## src/rtl/register32_8_reader_if.sv

```systemverilog
// Burst-read bus between a requester/consumer and register32_8_reader.
// Optional macro READ_PARITY_EN adds the d_par beat-parity signal.
//
// Handshake: a transfer on either channel happens only at a rising clk edge
// where valid and ready are both 1 (request: rd_req/rd_ready, data:
// d_valid/d_ready). The reader never lowers d_valid or changes d_out/d_last
// until the beat is taken; the requester holds rd_addr/rd_len with rd_req.
interface register32_8_reader_if #(
  parameter int WIDTH = 32
);
  logic             rd_req;
  logic [2:0]       rd_addr;
  logic [2:0]       rd_len;
  logic             rd_ready;
  logic [WIDTH-1:0] d_out;
  logic             d_valid;
  logic             d_ready;
  logic             d_last;
  logic             busy;
`ifdef READ_PARITY_EN
  logic             d_par;
`endif

  // Reader side.
  modport slave (
    input  rd_req,
    input  rd_addr,
    input  rd_len,
    input  d_ready,
    output rd_ready,
    output d_out,
    output d_valid,
    output d_last,
`ifdef READ_PARITY_EN
    output d_par,
`endif
    output busy
  );

  // Requester / consumer side.
  modport master (
    output rd_req,
    output rd_addr,
    output rd_len,
    output d_ready,
    input  rd_ready,
    input  d_out,
    input  d_valid,
    input  d_last,
`ifdef READ_PARITY_EN
    input  d_par,
`endif
    input  busy
  );
endinterface

```

## src/rtl/register32_8_reader.sv

```systemverilog
// Burst reader over an eight-entry register file.
// A request (start index, length-1) is accepted in IDLE; the reader then
// streams one snapshot word per accepted beat, wrapping the index modulo 8,
// and flags the final beat with d_last.
// Optional macro READ_PARITY_EN: adds d_par, the XOR of the d_out bits,
// registered together with d_out.
module register32_8_reader #(
  parameter int WIDTH = 32
) (
  input  logic                        clk,
  input  logic                        reset,
  input  logic [WIDTH-1:0]            d_in0,
  input  logic [WIDTH-1:0]            d_in1,
  input  logic [WIDTH-1:0]            d_in2,
  input  logic [WIDTH-1:0]            d_in3,
  input  logic [WIDTH-1:0]            d_in4,
  input  logic [WIDTH-1:0]            d_in5,
  input  logic [WIDTH-1:0]            d_in6,
  input  logic [WIDTH-1:0]            d_in7,
  register32_8_reader_if.slave        bus,
  output logic                        o_dbg_state
);

  typedef enum logic {
    IDLE  = 1'b0,
    BURST = 1'b1
  } state_t;

  state_t           r_state;
  logic [2:0]       r_ptr;
  logic [2:0]       r_cnt;
  logic [WIDTH-1:0] r_dout;
  logic             r_valid;

  state_t           w_state_nxt;
  logic [2:0]       w_ptr_nxt;
  logic [2:0]       w_cnt_nxt;
  logic             w_valid_nxt;
  logic             w_load;
  logic [2:0]       w_sel_idx;
  logic [WIDTH-1:0] w_sel_data;
  logic             w_beat_take;

`ifdef READ_PARITY_EN
  logic             r_par;
`endif

  // Register-file read mux: selects the word to snapshot into d_out.
  always_comb begin
    w_sel_data = d_in0;
    case (w_sel_idx)
      3'd0: w_sel_data = d_in0;
      3'd1: w_sel_data = d_in1;
      3'd2: w_sel_data = d_in2;
      3'd3: w_sel_data = d_in3;
      3'd4: w_sel_data = d_in4;
      3'd5: w_sel_data = d_in5;
      3'd6: w_sel_data = d_in6;
      3'd7: w_sel_data = d_in7;
      default: w_sel_data = d_in0;
    endcase
  end

  // A beat leaves only when it is actually presented; d_ready alone is inert.
  assign w_beat_take = r_valid && bus.d_ready;

  // Next-state logic: request capture in IDLE, beat advance in BURST.
  always_comb begin
    w_state_nxt = r_state;
    w_ptr_nxt   = r_ptr;
    w_cnt_nxt   = r_cnt;
    w_valid_nxt = r_valid;
    w_load      = 1'b0;
    w_sel_idx   = r_ptr;
    case (r_state)
      IDLE: begin
        if (bus.rd_req) begin
          w_ptr_nxt   = bus.rd_addr;
          w_cnt_nxt   = bus.rd_len;
          w_sel_idx   = bus.rd_addr;
          w_load      = 1'b1;
          w_valid_nxt = 1'b1;
          w_state_nxt = BURST;
        end
      end
      BURST: begin
        // rd_req is deliberately not looked at here: requests during a
        // burst are ignored, not queued.
        if (w_beat_take) begin
          if (r_cnt != 3'd0) begin
            // 3-bit increment gives the 7 -> 0 wrap for free.
            w_ptr_nxt = r_ptr + 3'd1;
            w_cnt_nxt = r_cnt - 3'd1;
            w_sel_idx = r_ptr + 3'd1;
            w_load    = 1'b1;
          end else begin
            w_valid_nxt = 1'b0;
            w_state_nxt = IDLE;
          end
        end
      end
      default: begin
        w_state_nxt = IDLE;
        w_valid_nxt = 1'b0;
      end
    endcase
  end

  // State, pointer/count and the d_out snapshot register.
  always_ff @(posedge clk) begin
    if (reset) begin
      r_state <= IDLE;
      r_ptr   <= 3'd0;
      r_cnt   <= 3'd0;
      r_valid <= 1'b0;
      r_dout  <= '0;
    end else begin
      r_state <= w_state_nxt;
      r_ptr   <= w_ptr_nxt;
      r_cnt   <= w_cnt_nxt;
      r_valid <= w_valid_nxt;
      // d_out only changes on a load, so it stays frozen across a stall
      // even if the register file changes underneath it.
      if (w_load) begin
        r_dout <= w_sel_data;
      end
    end
  end

`ifdef READ_PARITY_EN
  // Parity travels with the snapshot so it is stable under stall as well.
  always_ff @(posedge clk) begin
    if (reset) begin
      r_par <= 1'b0;
    end else if (w_load) begin
      r_par <= ^w_sel_data;
    end
  end

  assign bus.d_par = r_par;
`endif

  assign bus.rd_ready = (r_state == IDLE);
  assign bus.busy     = (r_state == BURST);
  assign bus.d_valid  = r_valid;
  assign bus.d_out    = r_dout;
  assign bus.d_last   = r_valid && (r_cnt == 3'd0);
  assign o_dbg_state  = r_state;

endmodule

```

## src/flat_wrapper.sv

```systemverilog
// flat-port wrapper written by rule: the top's interface ports become plain ports
module register32_8_reader_flat 
#(
  parameter int WIDTH = 32
)
  (clk, reset, d_in0, d_in1, d_in2, d_in3, d_in4, d_in5, d_in6, d_in7, o_dbg_state, bus_rd_req, bus_rd_addr, bus_rd_len, bus_d_ready, bus_rd_ready, bus_d_out, bus_d_valid, bus_d_last, bus_busy);
  register32_8_reader_if #(.WIDTH(WIDTH)) bus_i ();
  input  logic clk;
  input  logic reset;
  input  logic [WIDTH-1:0] d_in0;
  input  logic [WIDTH-1:0] d_in1;
  input  logic [WIDTH-1:0] d_in2;
  input  logic [WIDTH-1:0] d_in3;
  input  logic [WIDTH-1:0] d_in4;
  input  logic [WIDTH-1:0] d_in5;
  input  logic [WIDTH-1:0] d_in6;
  input  logic [WIDTH-1:0] d_in7;
  output logic o_dbg_state;
  input wire logic [$bits(bus_i.rd_req)-1:0] bus_rd_req;
  input wire logic [$bits(bus_i.rd_addr)-1:0] bus_rd_addr;
  input wire logic [$bits(bus_i.rd_len)-1:0] bus_rd_len;
  input wire logic [$bits(bus_i.d_ready)-1:0] bus_d_ready;
  output wire logic [$bits(bus_i.rd_ready)-1:0] bus_rd_ready;
  output wire logic [$bits(bus_i.d_out)-1:0] bus_d_out;
  output wire logic [$bits(bus_i.d_valid)-1:0] bus_d_valid;
  output wire logic [$bits(bus_i.d_last)-1:0] bus_d_last;
  output wire logic [$bits(bus_i.busy)-1:0] bus_busy;
  assign bus_i.rd_req = bus_rd_req;
  assign bus_i.rd_addr = bus_rd_addr;
  assign bus_i.rd_len = bus_rd_len;
  assign bus_i.d_ready = bus_d_ready;
  assign bus_rd_ready = bus_i.rd_ready;
  assign bus_d_out = bus_i.d_out;
  assign bus_d_valid = bus_i.d_valid;
  assign bus_d_last = bus_i.d_last;
  assign bus_busy = bus_i.busy;
  register32_8_reader #(.WIDTH(WIDTH)) u_core (.clk(clk), .reset(reset), .d_in0(d_in0), .d_in1(d_in1), .d_in2(d_in2), .d_in3(d_in3), .d_in4(d_in4), .d_in5(d_in5), .d_in6(d_in6), .d_in7(d_in7), .bus(bus_i), .o_dbg_state(o_dbg_state));
endmodule
```

## config.mk

```make
export PLATFORM = asap7
export DESIGN_NAME = register32_8_reader_flat
export DESIGN_NICKNAME = d
export VERILOG_FILES = /design/src/rtl/register32_8_reader_if.sv /design/src/rtl/register32_8_reader.sv /design/src/flat_wrapper.sv
export SDC_FILE = /design/constraint.sdc
export NUM_CORES = 1
export LEC_CHECK = 0
export ABC_AREA = 1
export BUFFER_PORTS_ARGS = -buffer_cell BUFx2_ASAP7_75t_R
export CORE_ASPECT_RATIO = 0.75
export CORE_UTILIZATION = 45
export CORNER = TC
export DETAILED_ROUTE_END_ITERATION = 10
export PLACE_DENSITY = 0.77
export SLEW_MARGIN = 25
export SYNTH_ARGS = -nofsm -noshare
export SYNTH_HDL_FRONTEND = slang
export SYNTH_SLANG_ARGS = --single-unit
```

## constraint.sdc

```tcl
# times in ps, capacitances in fF
create_clock -name clk -period 430 [get_ports clk]
set_clock_uncertainty 20 [all_clocks]
set_input_delay 43 -clock clk [delete_from_list [all_inputs] [get_ports clk]]
set_output_delay 43 -clock clk [all_outputs]
set_load 2 [all_outputs]
```

Yosys cells after proc, flatten, opt, wreduce, memory -nomap -nowiden:

Cells that the tools add are included.

* input bits: 266
* register bits after elaboration: 40
* output and inout bits: 37

* equal/unequal tests: 11
* reductions and logical operators: 7
* bitwise logic cells: 1
* mux-type cells: 19
* add/sub/neg operators: 2

Operators by type and width (count)
* 32-bit one-hot mux with 8 select lines: 1
* 3-bit 2-to-1 mux: 6
* 3-bit == test, second input constant: 4
* 3-bit one-hot mux with 2 select lines: 2
* 2-bit inequality test, second input constant: 4
* 1-bit 2-to-1 mux: 7
* 3-bit by 2-bit == test with 1-bit output, second input constant: 2
* 3-bit zero test: 2
* 1-bit one-hot mux with 2 select lines: 3
* 3-bit AND reduction: 2
* 3-bit by 1-bit adder with 3-bit output, second input constant: 1
* 3-bit by 1-bit == test with 1-bit output, second input constant: 1
* 3-bit nonzero test: 1
* 3-bit by 1-bit subtractor with 3-bit output, second input constant: 1
* 1-bit logical AND: 2
* 1-bit inverter: 1

Logic depth before layout (Yosys ltp):

Gate-level depths: netlist (run 1).

* depth in word-level cells: 6
* gate-level depth with buffers: 13
* mapped depth without buffers: 12

Least setup slack after synthesis (run 1):

Ideal clock, no wire load.

* kind: flip-flop to flip-flop
* from: register u_core.r_state, in the netlist u_core.bus.busy
* to: register u_core.r_dout[3], in the netlist u_core.bus.d_out[3]
* cell stages (with the launch flop): 13
* library setup time: 20.6 ps
* buffers on the path: 2
* setup slack: 61.2 ps
* arrival time: 328.2 ps
* cells stage by stage: DFFHQNx1 -> INVx3 -> AO21x1 -> AO21x1 -> INVx1 -> AOI21x1 -> BUFx3 -> NOR2x2 -> BUFx6f -> NAND3x1 -> NAND2x1 -> NOR2x1 -> AOI21x1

* longest elaborated chain between the ends: 4

RTL lines
* from (decl): line register32_8_reader.sv:29 `state_t r_state;`
* from (signal assigned): line register32_8_reader.sv:118 `r_state <= w_state_nxt;`
* 1-bit inverter: line register32_8_reader.sv:75 `case (r_state)`
* 3-bit one-hot mux with 2 select lines: line register32_8_reader.sv:75
* 3-bit == test, or another cell as far along: line register32_8_reader.sv:51 `case (w_sel_idx)`
* 32-bit one-hot mux with 8 select lines: line register32_8_reader.sv:51
* to (signal assigned): line register32_8_reader.sv:125 `r_dout <= w_sel_data;`
* to (decl): line register32_8_reader.sv:32 `logic [WIDTH-1:0] r_dout;`

Parallel ways exist; a longest one is shown, timed or not.
A chain may end at the register's enable or synchronous reset.

Worst setup path after layout (run 1):

* from: register u_core.r_cnt[0]
* to: register u_core.r_dout[31], in the netlist u_core.bus.d_out[31]

* longest elaborated chain between the ends: 6

RTL lines
* from (decl): line register32_8_reader.sv:31 `logic [2:0] r_cnt;`
* from (signal assigned): line register32_8_reader.sv:120 `r_cnt <= w_cnt_nxt;`
* 3-bit nonzero test *: line register32_8_reader.sv:90 `if (r_cnt != 3'd0) begin`
* 3-bit 2-to-1 mux
* 3-bit 2-to-1 mux: line register32_8_reader.sv:89 `if (w_beat_take) begin`
* 3-bit one-hot mux with 2 select lines: line register32_8_reader.sv:75
* 3-bit == test, or another cell as far along: line register32_8_reader.sv:51
* 32-bit one-hot mux with 8 select lines: line register32_8_reader.sv:51

Mark *: on every way between the ends. The rest lies on a longest branch, timed or not.

==> results.sh, run 1 <==
export IMPL_ys_ff_latch=40
export IMPL_cts_repair_timing_setup_buffer_count=0
export IMPL_initialDrtViolationCount=189
export IMPL_hpwlAfterDp_microns=2040
export IMPL_io_pins=303
export IMPL_root_buffer="BUFx4"
export IMPL_crit_fanout=30
export IMPL_syn_num_nets=948
export IMPL_switching_share_pct=44.4
export IMPL_instances_no_fill=1028
export IMPL_syn_inst=682
export IMPL_ys_seq_area_share_pct=13.9
export IMPL_worst_pin_slew_ps=179
export IMPL_final_area_sq_um=106
export IMPL_cp_end_kind="flop"
export IMPL_powerDensity_nw_per_um2=4970
export IMPL_die_x_microns=17.7
export IMPL_cts_sinks=40
export IMPL_setup_viol=0
export IMPL_postLayoutCoreUtil_pct=58.1
export IMPL_die_h_microns=13.8
export IMPL_start_util_pct=45.9
export IMPL_avgSynthCellArea_sq_um=0.123
export IMPL_drtPass1Iterations=4
export IMPL_grtUsageTotal_pct=12.4
export IMPL_p_leak_nw=79.9
export IMPL_place_area_sq_um=105
export IMPL_gp_congestion=0.559
export IMPL_placed_cells=1016
export IMPL_clk_pin_slew_ps=26
export IMPL_nFillCells=1023
export IMPL_r2r_slack_ps=27
export IMPL_worstPathRequired_ps=455
export IMPL_slew_violations=0
export IMPL_status="complete, no violations"
export IMPL_antenna_left=0
export IMPL_fin_nets=1207
export IMPL_dieArea_sq_um=245
export IMPL_clockBufferDepth=2
export IMPL_p_switching_mw=0.234
export IMPL_grt_overflow_total=0
export IMPL_grt_pass1_vias=7078
export IMPL_internal_power_mw=0.293
export IMPL_hold_class="in -> reg"
export IMPL_seqPwrFrac_pct=25.5
export IMPL_drc=0
export IMPL_power_frac_clock_pct=17.0
export IMPL_ir_drop_mv=2.75
export IMPL_antenna_cells=0
export IMPL_rows=43
export IMPL_area_growth_synth_to_final_pct=26.7
export IMPL_cts_resized=0
export IMPL_finalHoldViolCount=0
export IMPL_slew_headroom_pct=44.1
export IMPL_cts_buffers=5
export IMPL_period_needed_ps=403
export IMPL_drt_wl_total_microns=2610
export IMPL_cts_tree="done"
export IMPL_vias_per_cell=7.52
export IMPL_crit_arrival_ps=428
export IMPL_synth_distinct_cells=20
export IMPL_timing_fmax_ghz=2.48
export IMPL_tns_ps=0
export IMPL_worstSkewPairLatency_ps=58
export IMPL_max_cap_violations=0
export IMPL_drive_above_1_share_pct=37.0
export IMPL_rsz0062_at_grt="false"
export IMPL_routedWlPerCell_microns=2.54
export IMPL_num_vias=7728
export IMPL_postCtsHoldBufs=1
export IMPL_core_area_sq_um=182
export IMPL_post_route_period_util_pct=93.7
export IMPL_portBuffers=302
export IMPL_htree_num_levels=2
export IMPL_grt_max_degree=98
export IMPL_grt_pass1_wl_microns=3850
export IMPL_synth_area_sq_um=83.7
export IMPL_crit_path_start_kind="flop"
export IMPL_power_frac_comb_pct=57.5
export IMPL_post_place_ws_ps=39.0
export IMPL_critPathKind="reg -> reg"
export IMPL_setup_ws_ps=26.9
export IMPL_yosys_warnings=1
## layout make-up
class | count | area, sq um | share of cell area (%)
Multi-Input combinational cell | 515 | 63.5 | 59.9
Timing Repair Buffer | 325 | 24.8 | 23.4
Sequential cell | 40 | 11.7 | 11.0
Tap cell | 86 | 2.51 | 2.36
Inverter | 54 | 2.42 | 2.28
Clock buffer | 8 | 1.14 | 1.07
## sequential cells by signal (all words and copies together) (netlist names)
register / count
u_core.r_cnt: 3
u_core.bus.busy: 1
u_core.bus.d_valid: 1
u_core.bus.d_out: 32
u_core.r_ptr: 3
## metrics by stage
stage	hold WS [ps]	total power, mW
finish	1.85	0.527
global route	0.881	0.545
CTS	0.624	0.527
detailed placement	42.7	0.440
global placement	41.6	0.439
floorplan	35.3	0.363
## cell usage after synthesis
cell / number / area (sq um)
AO31x2: 1 / 0.233
BUFx2: 49 / 3.57
NOR2x2: 4 / 0.583
AO21x1: 40 / 3.50
NOR2x1: 50 / 4.37
BUFx3: 15 / 1.31
BUFx4f: 2 / 0.233
OAI21x1: 7 / 0.816
AND2x2: 2 / 0.175
NAND2x1: 38 / 3.32
INVx1: 52 / 2.27
INVx3: 2 / 0.146
DFFHQNx1: 40 / 11.7
OA21x2: 6 / 0.612
AND4x1: 96 / 9.80
NAND2x2: 1 / 0.146
BUFx6f: 7 / 1.02
AOI21x1: 77 / 8.98
NOR3x1: 32 / 5.13
NAND3x1: 161 / 25.8
## final timing paths
check,to,depth (start not counted),from
min,u_core.bus.d_out[26],4,d_in1[26]
max reg2reg,u_core.bus.d_out[31],9,u_core.r_cnt[0]
max,u_core.bus.d_out[31],9,u_core.r_cnt[0]
min reg2reg,u_core.r_cnt[0],1,u_core.r_cnt[0]
## layout by cell type, fill, tap and decap left out
cell type  instances
BUFx4              5
BUFx24             2
AO31x2             1
BUFx3             10
BUFx10             1
NAND3x1          161
INVx1             52
NOR2x2             4
AOI21x1           77
NOR2x1            50
AND2x2             2
OAI21x1            7
DFFHQNx1          40
OA21x2             6
NOR3x1            32
NAND2x1           38
BUFx4f             1
NAND2x2            1
AND4x1            96
AO21x1            40
INVx3              2
BUFx2            307
BUFx6f             7
## worst max-delay path, cell delays in order, from the launching register on
cell      delay, ps
DFFHQNx1         69
AND2x2           36
AOI21x1          29
NAND3x1          20
AOI21x1          54
BUFx6f           51
NAND3x1          20
NAND3x1          27
NOR2x1           21
AOI21x1          15
## logic make-up (layout without fill, tap and decap cells)
group,Yosys count,count (layout),synth area share (%)
AOI/OAI and AO/OA,131,131,16.9
DFF,40,40,13.9
buffers and inverters,127,387,10.2
and+or+nand+nor,384,384,59.0
## routing by layer
layer  global-route usage, %  part of all wire, %  vias to the layer above  routed length [microns]
M7                         0                    0                        -                        0
M2                      30.9                   40                     3938                     1040
M1                         -                    -                     2953                        -
M5                      4.99                  6.9                        0                      180
M6                         0                    0                        0                        0
M3                      18.9                   37                      659                      972
M4                      7.17                   16                      178                      417
## power by group through the flow
stage / clock network, mW / registers (mW) / logic [mW]
detailed placement: 0 / 0.139 / 0.302
finish: 0.0896 / 0.134 / 0.303
floorplan: 0 / 0.137 / 0.226
global route: 0.0938 / 0.135 / 0.316
CTS: 0.0903 / 0.134 / 0.303
global placement: 0 / 0.139 / 0.300
(Power assumes the default switching activity.)
==> run 2, diff against run 1 <==
Settings changed: GPL_TIMING_DRIVEN set to 0, RECOVER_POWER set to 50.
==> results.sh, run 2 (synthesized netlist as in run 1, its figures left out) <==
export IMPL_critPathBufInv=3
export IMPL_initialDrtViolationCount=74
export IMPL_cts_tree="done"
export IMPL_core_area_sq_um=182
export IMPL_busiest_layer="M2"
export IMPL_grt_use_m4_pct=7.30
export IMPL_critPathKind="reg -> reg"
export IMPL_io_pins=303
export IMPL_post_route_period_util_pct=94.4
export IMPL_max_cap_violations=0
export IMPL_slew_headroom_pct=74.4
export IMPL_status="complete, no violations"
export IMPL_portBuffers=301
export IMPL_die_h_microns=13.8
export IMPL_final_cell_mix="BUFx2, NAND3x1, AND4x1, AOI21x1, INVx1"
export IMPL_routedWlPerCell_microns=2.75
export IMPL_ir_drop_mv=2.99
export IMPL_drc=0
export IMPL_use_m3_pct=24.4
export IMPL_start_util_pct=45.9
export IMPL_placed_cells=1069
export IMPL_finalHoldViolCount=0
export IMPL_grt_overflow_total=0
export IMPL_crit_arrival_ps=440
export IMPL_vias_per_cell=7.49
export IMPL_gp_congestion=0.580
export IMPL_grt_max_degree=12
export IMPL_cp_common_cell="AOI21x1"
export IMPL_rows=43
export IMPL_crit_path_max_incr_delay_ps=75
export IMPL_worst_pin_slew_ps=82.1
export IMPL_cp_slowest_cell="DFFHQNx1"
export IMPL_powerDensity_nw_per_um2=4850
export IMPL_p_leak_nw=82.6
export IMPL_cts_buffers=5
export IMPL_largest_reg_flops=32
export IMPL_antenna_left=0
export IMPL_hpwlAfterDp_microns=2460
export IMPL_worstPathRequired_ps=464
export IMPL_drtPass1Iterations=6
export IMPL_gr_usage_m2_pct=32.8
export IMPL_cp_top_family="simple AND/OR/NAND/NOR gates"
export IMPL_slew_violations=0
export IMPL_cp_cell_sequence="INVx3, NAND2x2, AOI21x1, AOI21x1, AOI21x1, NOR2x1, BUFx4f, BUFx6f, NAND3x1, NAND3x1, NOR2x1, AOI21x1"
export IMPL_setup_viol=0
export IMPL_crit_fanout=10
export IMPL_hold_class="in -> reg"
export IMPL_tns_ps=0
export IMPL_crit_path_start_kind="flop"
export IMPL_dr_wl_m3_microns=1190
export IMPL_root_buffer="BUFx4"
export IMPL_clockBufferDepth=2
export IMPL_grtUsageTotal_pct=14.2
export IMPL_worstSkewPairLatency_ps=57
export IMPL_area_growth_synth_to_final_pct=30.2
export IMPL_dieArea_sq_um=245
export IMPL_clk_pin_slew_ps=24
export IMPL_grt_pass1_wl_microns=4300
export IMPL_num_vias=8071
export IMPL_drt_wl_total_microns=2960
export IMPL_antenna_cells=0
export IMPL_rsz0062_at_grt="false"
export IMPL_wl_m2_microns=1100
export IMPL_cp_end_kind="flop"
export IMPL_drive_above_1_share_pct=40.2
export IMPL_m4_length_microns=476
export IMPL_final_common_cell="BUFx2"
export IMPL_instances_no_fill=1077
export IMPL_period_needed_ps=406
export IMPL_whs_ps=1.64
export IMPL_timing_fmax_ghz=2.46
export IMPL_htree_num_levels=2
export IMPL_die_x_microns=17.7
export IMPL_grt_pass1_vias=7709
export IMPL_cts_sinks=40
export IMPL_fin_nets=1257
run 2: cell count changes in the layout (fill, tap and decap cells not counted):
cell / previous run / this run
BUFx4f: 1 / 2
BUFx24: 2 / 0
BUFx3: 10 / 14
BUFx2: 307 / 353
run 2: worst register-to-register path, stage by stage (launching register included):
cell      delay, ps
DFFHQNx1         75
INVx3            19
NAND2x2          13
AOI21x1          31
AOI21x1          17
AOI21x1          42
NOR2x1           36
BUFx4f           39
BUFx6f           36
NAND3x1          25
NAND3x1          15
NOR2x1           21
AOI21x1          13
run 2: path summary, 6_finish.rpt:
kind	cells past startpoint	endpoint	startpoint	slack, ps
worst min-delay path	4	u_core.bus.d_out[6]	d_in0[6]	2
worst max-delay path	12	u_core.bus.d_out[31]	u_core.bus.d_valid	24
worst max register to register	12	u_core.bus.d_out[31]	u_core.bus.d_valid	24
worst min register to register	1	u_core.r_cnt[0]	u_core.r_cnt[0]	44
run 2: cell type report:
cell class	instances	area, sq um
well taps	86	2.51
inverters	54	2.42
clock buffers	7	0.787
flip-flops and latches	40	11.7
fillers	1026	73.4
repair buffers	302	22.0
plain buffers	73	6.12
multi-input cells	515	63.5
run 2: per-layer routing:
metal  up-vias  share of wire (%)
M4         172                 16
M7           -                  0
M3         730                 40
M1        3052                  -
M2        4115                 37
M6           0                  0
M5           2                6.4
run 2: through the flow:
step	cell area [sq um]	utilization, %	worst slack (ps)	total power, mW
4_1_cts	109	59.8	27.6	0.527
3_3_place_gp	108	59.3	30.3	0.459
6_report	109	59.8	24.2	0.529
3_5_place_dp	108	59.3	26.5	0.461
5_1_grt	109	59.8	9.25	0.545
2_1_floorplan	83.7	-	61.2	0.363
run 2: where the power goes:
group / switching, mW / internal (mW) / total [mW]
clock network: 0.0373 / 0.0331 / 0.0704
registers: 0.00803 / 0.126 / 0.134
logic: 0.199 / 0.126 / 0.324
total: 0.244 / 0.285 / 0.529
run 2: what timing repair did:
item / in CTS / in global routing
hold endpoints to repair: 3 / 0
gates resized for setup: 0 / 0
setup buffers: 0 / 0
hold buffers: 1 / 0
==> run 3, diff against run 2 <==
Settings changed: CTS_BUF_LIST set to BUFx8_ASAP7_75t_R.
==> results.sh, run 3 (synthesized netlist as in run 1, its figures left out) <==
export IMPL_ir_drop_mv=2.72
export IMPL_num_vias=8016
export IMPL_reg2reg_from="u_core.bus.d_valid"
export IMPL_crit_fanout=10
export IMPL_root_buffer="BUFx8"
export IMPL_drt_wl_total_microns=2960
export IMPL_crit_path_start_kind="flop"
export IMPL_antenna_left=0
export IMPL_cp_common_cell="AOI21x1"
export IMPL_routedWlPerCell_microns=2.75
export IMPL_grt_max_degree=12
export IMPL_clk_pin_slew_ps=16
export IMPL_wl_m2_microns=1110
export IMPL_drive_above_1_share_pct=40.0
export IMPL_critPathBufInv=3
export IMPL_largest_reg_flops=32
export IMPL_start_util_pct=45.9
export IMPL_whs_ps=6.14
export IMPL_timing_fmax_ghz=2.46
export IMPL_cp_top_family="simple AND/OR/NAND/NOR gates"
export IMPL_cp_slowest_cell="DFFHQNx1"
export IMPL_ff2ff_path_depth=12
export IMPL_worstPathRequired_ps=453
export IMPL_die_h_microns=13.8
export IMPL_r2r_slack_ps=24
export IMPL_fin_nets=1256
export IMPL_cts_buffers=5
export IMPL_nFillCells=1026
export IMPL_worst_pin_slew_ps=85.0
export IMPL_dieArea_sq_um=245
export IMPL_finalHoldViolCount=0
export IMPL_grtUsageTotal_pct=14.2
export IMPL_rows=43
export IMPL_postCtsHoldBufs=0
export IMPL_antenna_cells=0
export IMPL_cts_tree="done"
export IMPL_cp_end_kind="flop"
export IMPL_critPathKind="reg -> reg"
export IMPL_reg2reg_to="u_core.bus.d_out[30]"
export IMPL_drc=0
export IMPL_slew_violations=0
export IMPL_period_needed_ps=406
export IMPL_path_depth=12
export IMPL_htree_num_levels=2
export IMPL_final_cell_mix="BUFx2, NAND3x1, AND4x1, AOI21x1, INVx1"
export IMPL_crit_arrival_ps=429
export IMPL_p_leak_nw=82.8
export IMPL_rsz0062_at_grt="false"
export IMPL_tns_ps=0
export IMPL_crit_path_max_incr_delay_ps=73
export IMPL_core_area_sq_um=182
export IMPL_portBuffers=301
export IMPL_max_cap_violations=0
export IMPL_post_route_period_util_pct=94.4
export IMPL_crit_end="u_core.bus.d_out[30]"
export IMPL_io_pins=303
export IMPL_worstSkewPairLatency_ps=48
export IMPL_final_common_cell="BUFx2"
export IMPL_powerDensity_nw_per_um2=4940
export IMPL_drtPass1Iterations=6
export IMPL_setup_viol=0
export IMPL_cts_repair_timing_setup_buffer_count=0
export IMPL_gp_congestion=0.580
export IMPL_cp_cell_sequence="INVx3, NAND2x2, AOI21x1, AOI21x1, AOI21x1, NOR2x1, BUFx4f, BUFx6f, NAND3x1, NAND3x1, NOR2x1, AOI21x1"
export IMPL_hpwlAfterDp_microns=2460
export IMPL_status="complete, no violations"
export IMPL_clockBufferDepth=2
export IMPL_initialDrtViolationCount=84
export IMPL_grt_pass1_vias=7717
export IMPL_m4_length_microns=460
export IMPL_critical_path_startpoint="u_core.bus.d_valid"
export IMPL_dr_wl_m3_microns=1200
export IMPL_die_x_microns=17.7
export IMPL_cts_resized=0
export IMPL_vias_per_cell=7.45
export IMPL_cts_sinks=40
export IMPL_slew_headroom_pct=73.4
export IMPL_grt_pass1_wl_microns=4300
export IMPL_min_path_cells=2
export IMPL_grt_overflow_total=0
export IMPL_area_growth_synth_to_final_pct=30.4
export IMPL_hold_class="in -> reg"
## run 3: cell types whose count changed in the layout (fill, tap and decap cells not counted)
cell / previous run / this run
BUFx10: 1 / 0
BUFx2: 353 / 351
BUFx4: 5 / 0
BUFx8: 0 / 5
INVx1: 52 / 53
INVx2: 0 / 1
## run 3: worst min-delay path by stage
stage / startpoint / to / slack, ps
4_1_cts: reset / u_core.r_ptr[2] / 4
3_5_place_dp: u_core.r_cnt[0] / u_core.r_cnt[0] / 44
6_report: reset / u_core.r_ptr[2] / 6
2_1_floorplan: bus_rd_req / u_core.bus.busy / 35
5_1_grt: reset / u_core.r_ptr[2] / 6
3_3_place_gp: u_core.r_cnt[0] / u_core.r_cnt[0] / 42
## run 3: through the flow
step	std cells	util, %	total power, mW	area [sq um]	setup WS, ps
2_1_floorplan	682	-	0.363	83.7	61.2
3_3_place_gp	1069	59.3	0.459	108	30.3
3_5_place_dp	1069	59.3	0.461	108	26.5
4_1_cts	1076	59.8	0.538	109	29.9
5_1_grt	1076	59.8	0.555	109	10.4
6_report	1076	59.8	0.539	109	24.2
## run 3: where the power goes
group	total (mW)	internal, mW	switching, mW
Combinational	0.325	0.125	0.199
Clock	0.0795	0.0407	0.0388
Sequential	0.135	0.127	0.00803
Total	0.539	0.293	0.246
## run 3: cell type report
class | count | area [sq um] | area share [%]
multi-input cells | 515 | 63.5 | 58.2
repair buffers | 301 | 21.9 | 20.1
flip-flops and latches | 40 | 11.7 | 10.7
plain buffers | 73 | 6.12 | 5.61
well taps | 86 | 2.51 | 2.30
inverters | 54 | 2.42 | 2.22
clock buffers | 5 | 0.875 | 0.802
clock inverters | 2 | 0.102 | 0.0935
## run 3: metal layers
layer | global-route usage, % | vias up | share of wire (%)
M2 | 32.8 | 4100 | 38
M3 | 24.5 | 692 | 40
M6 | 0 | 0 | 0.034
M1 | - | 3050 | -
M7 | 0 | - | 0
M4 | 7.35 | 170 | 16
M5 | 5.32 | 4 | 6.4
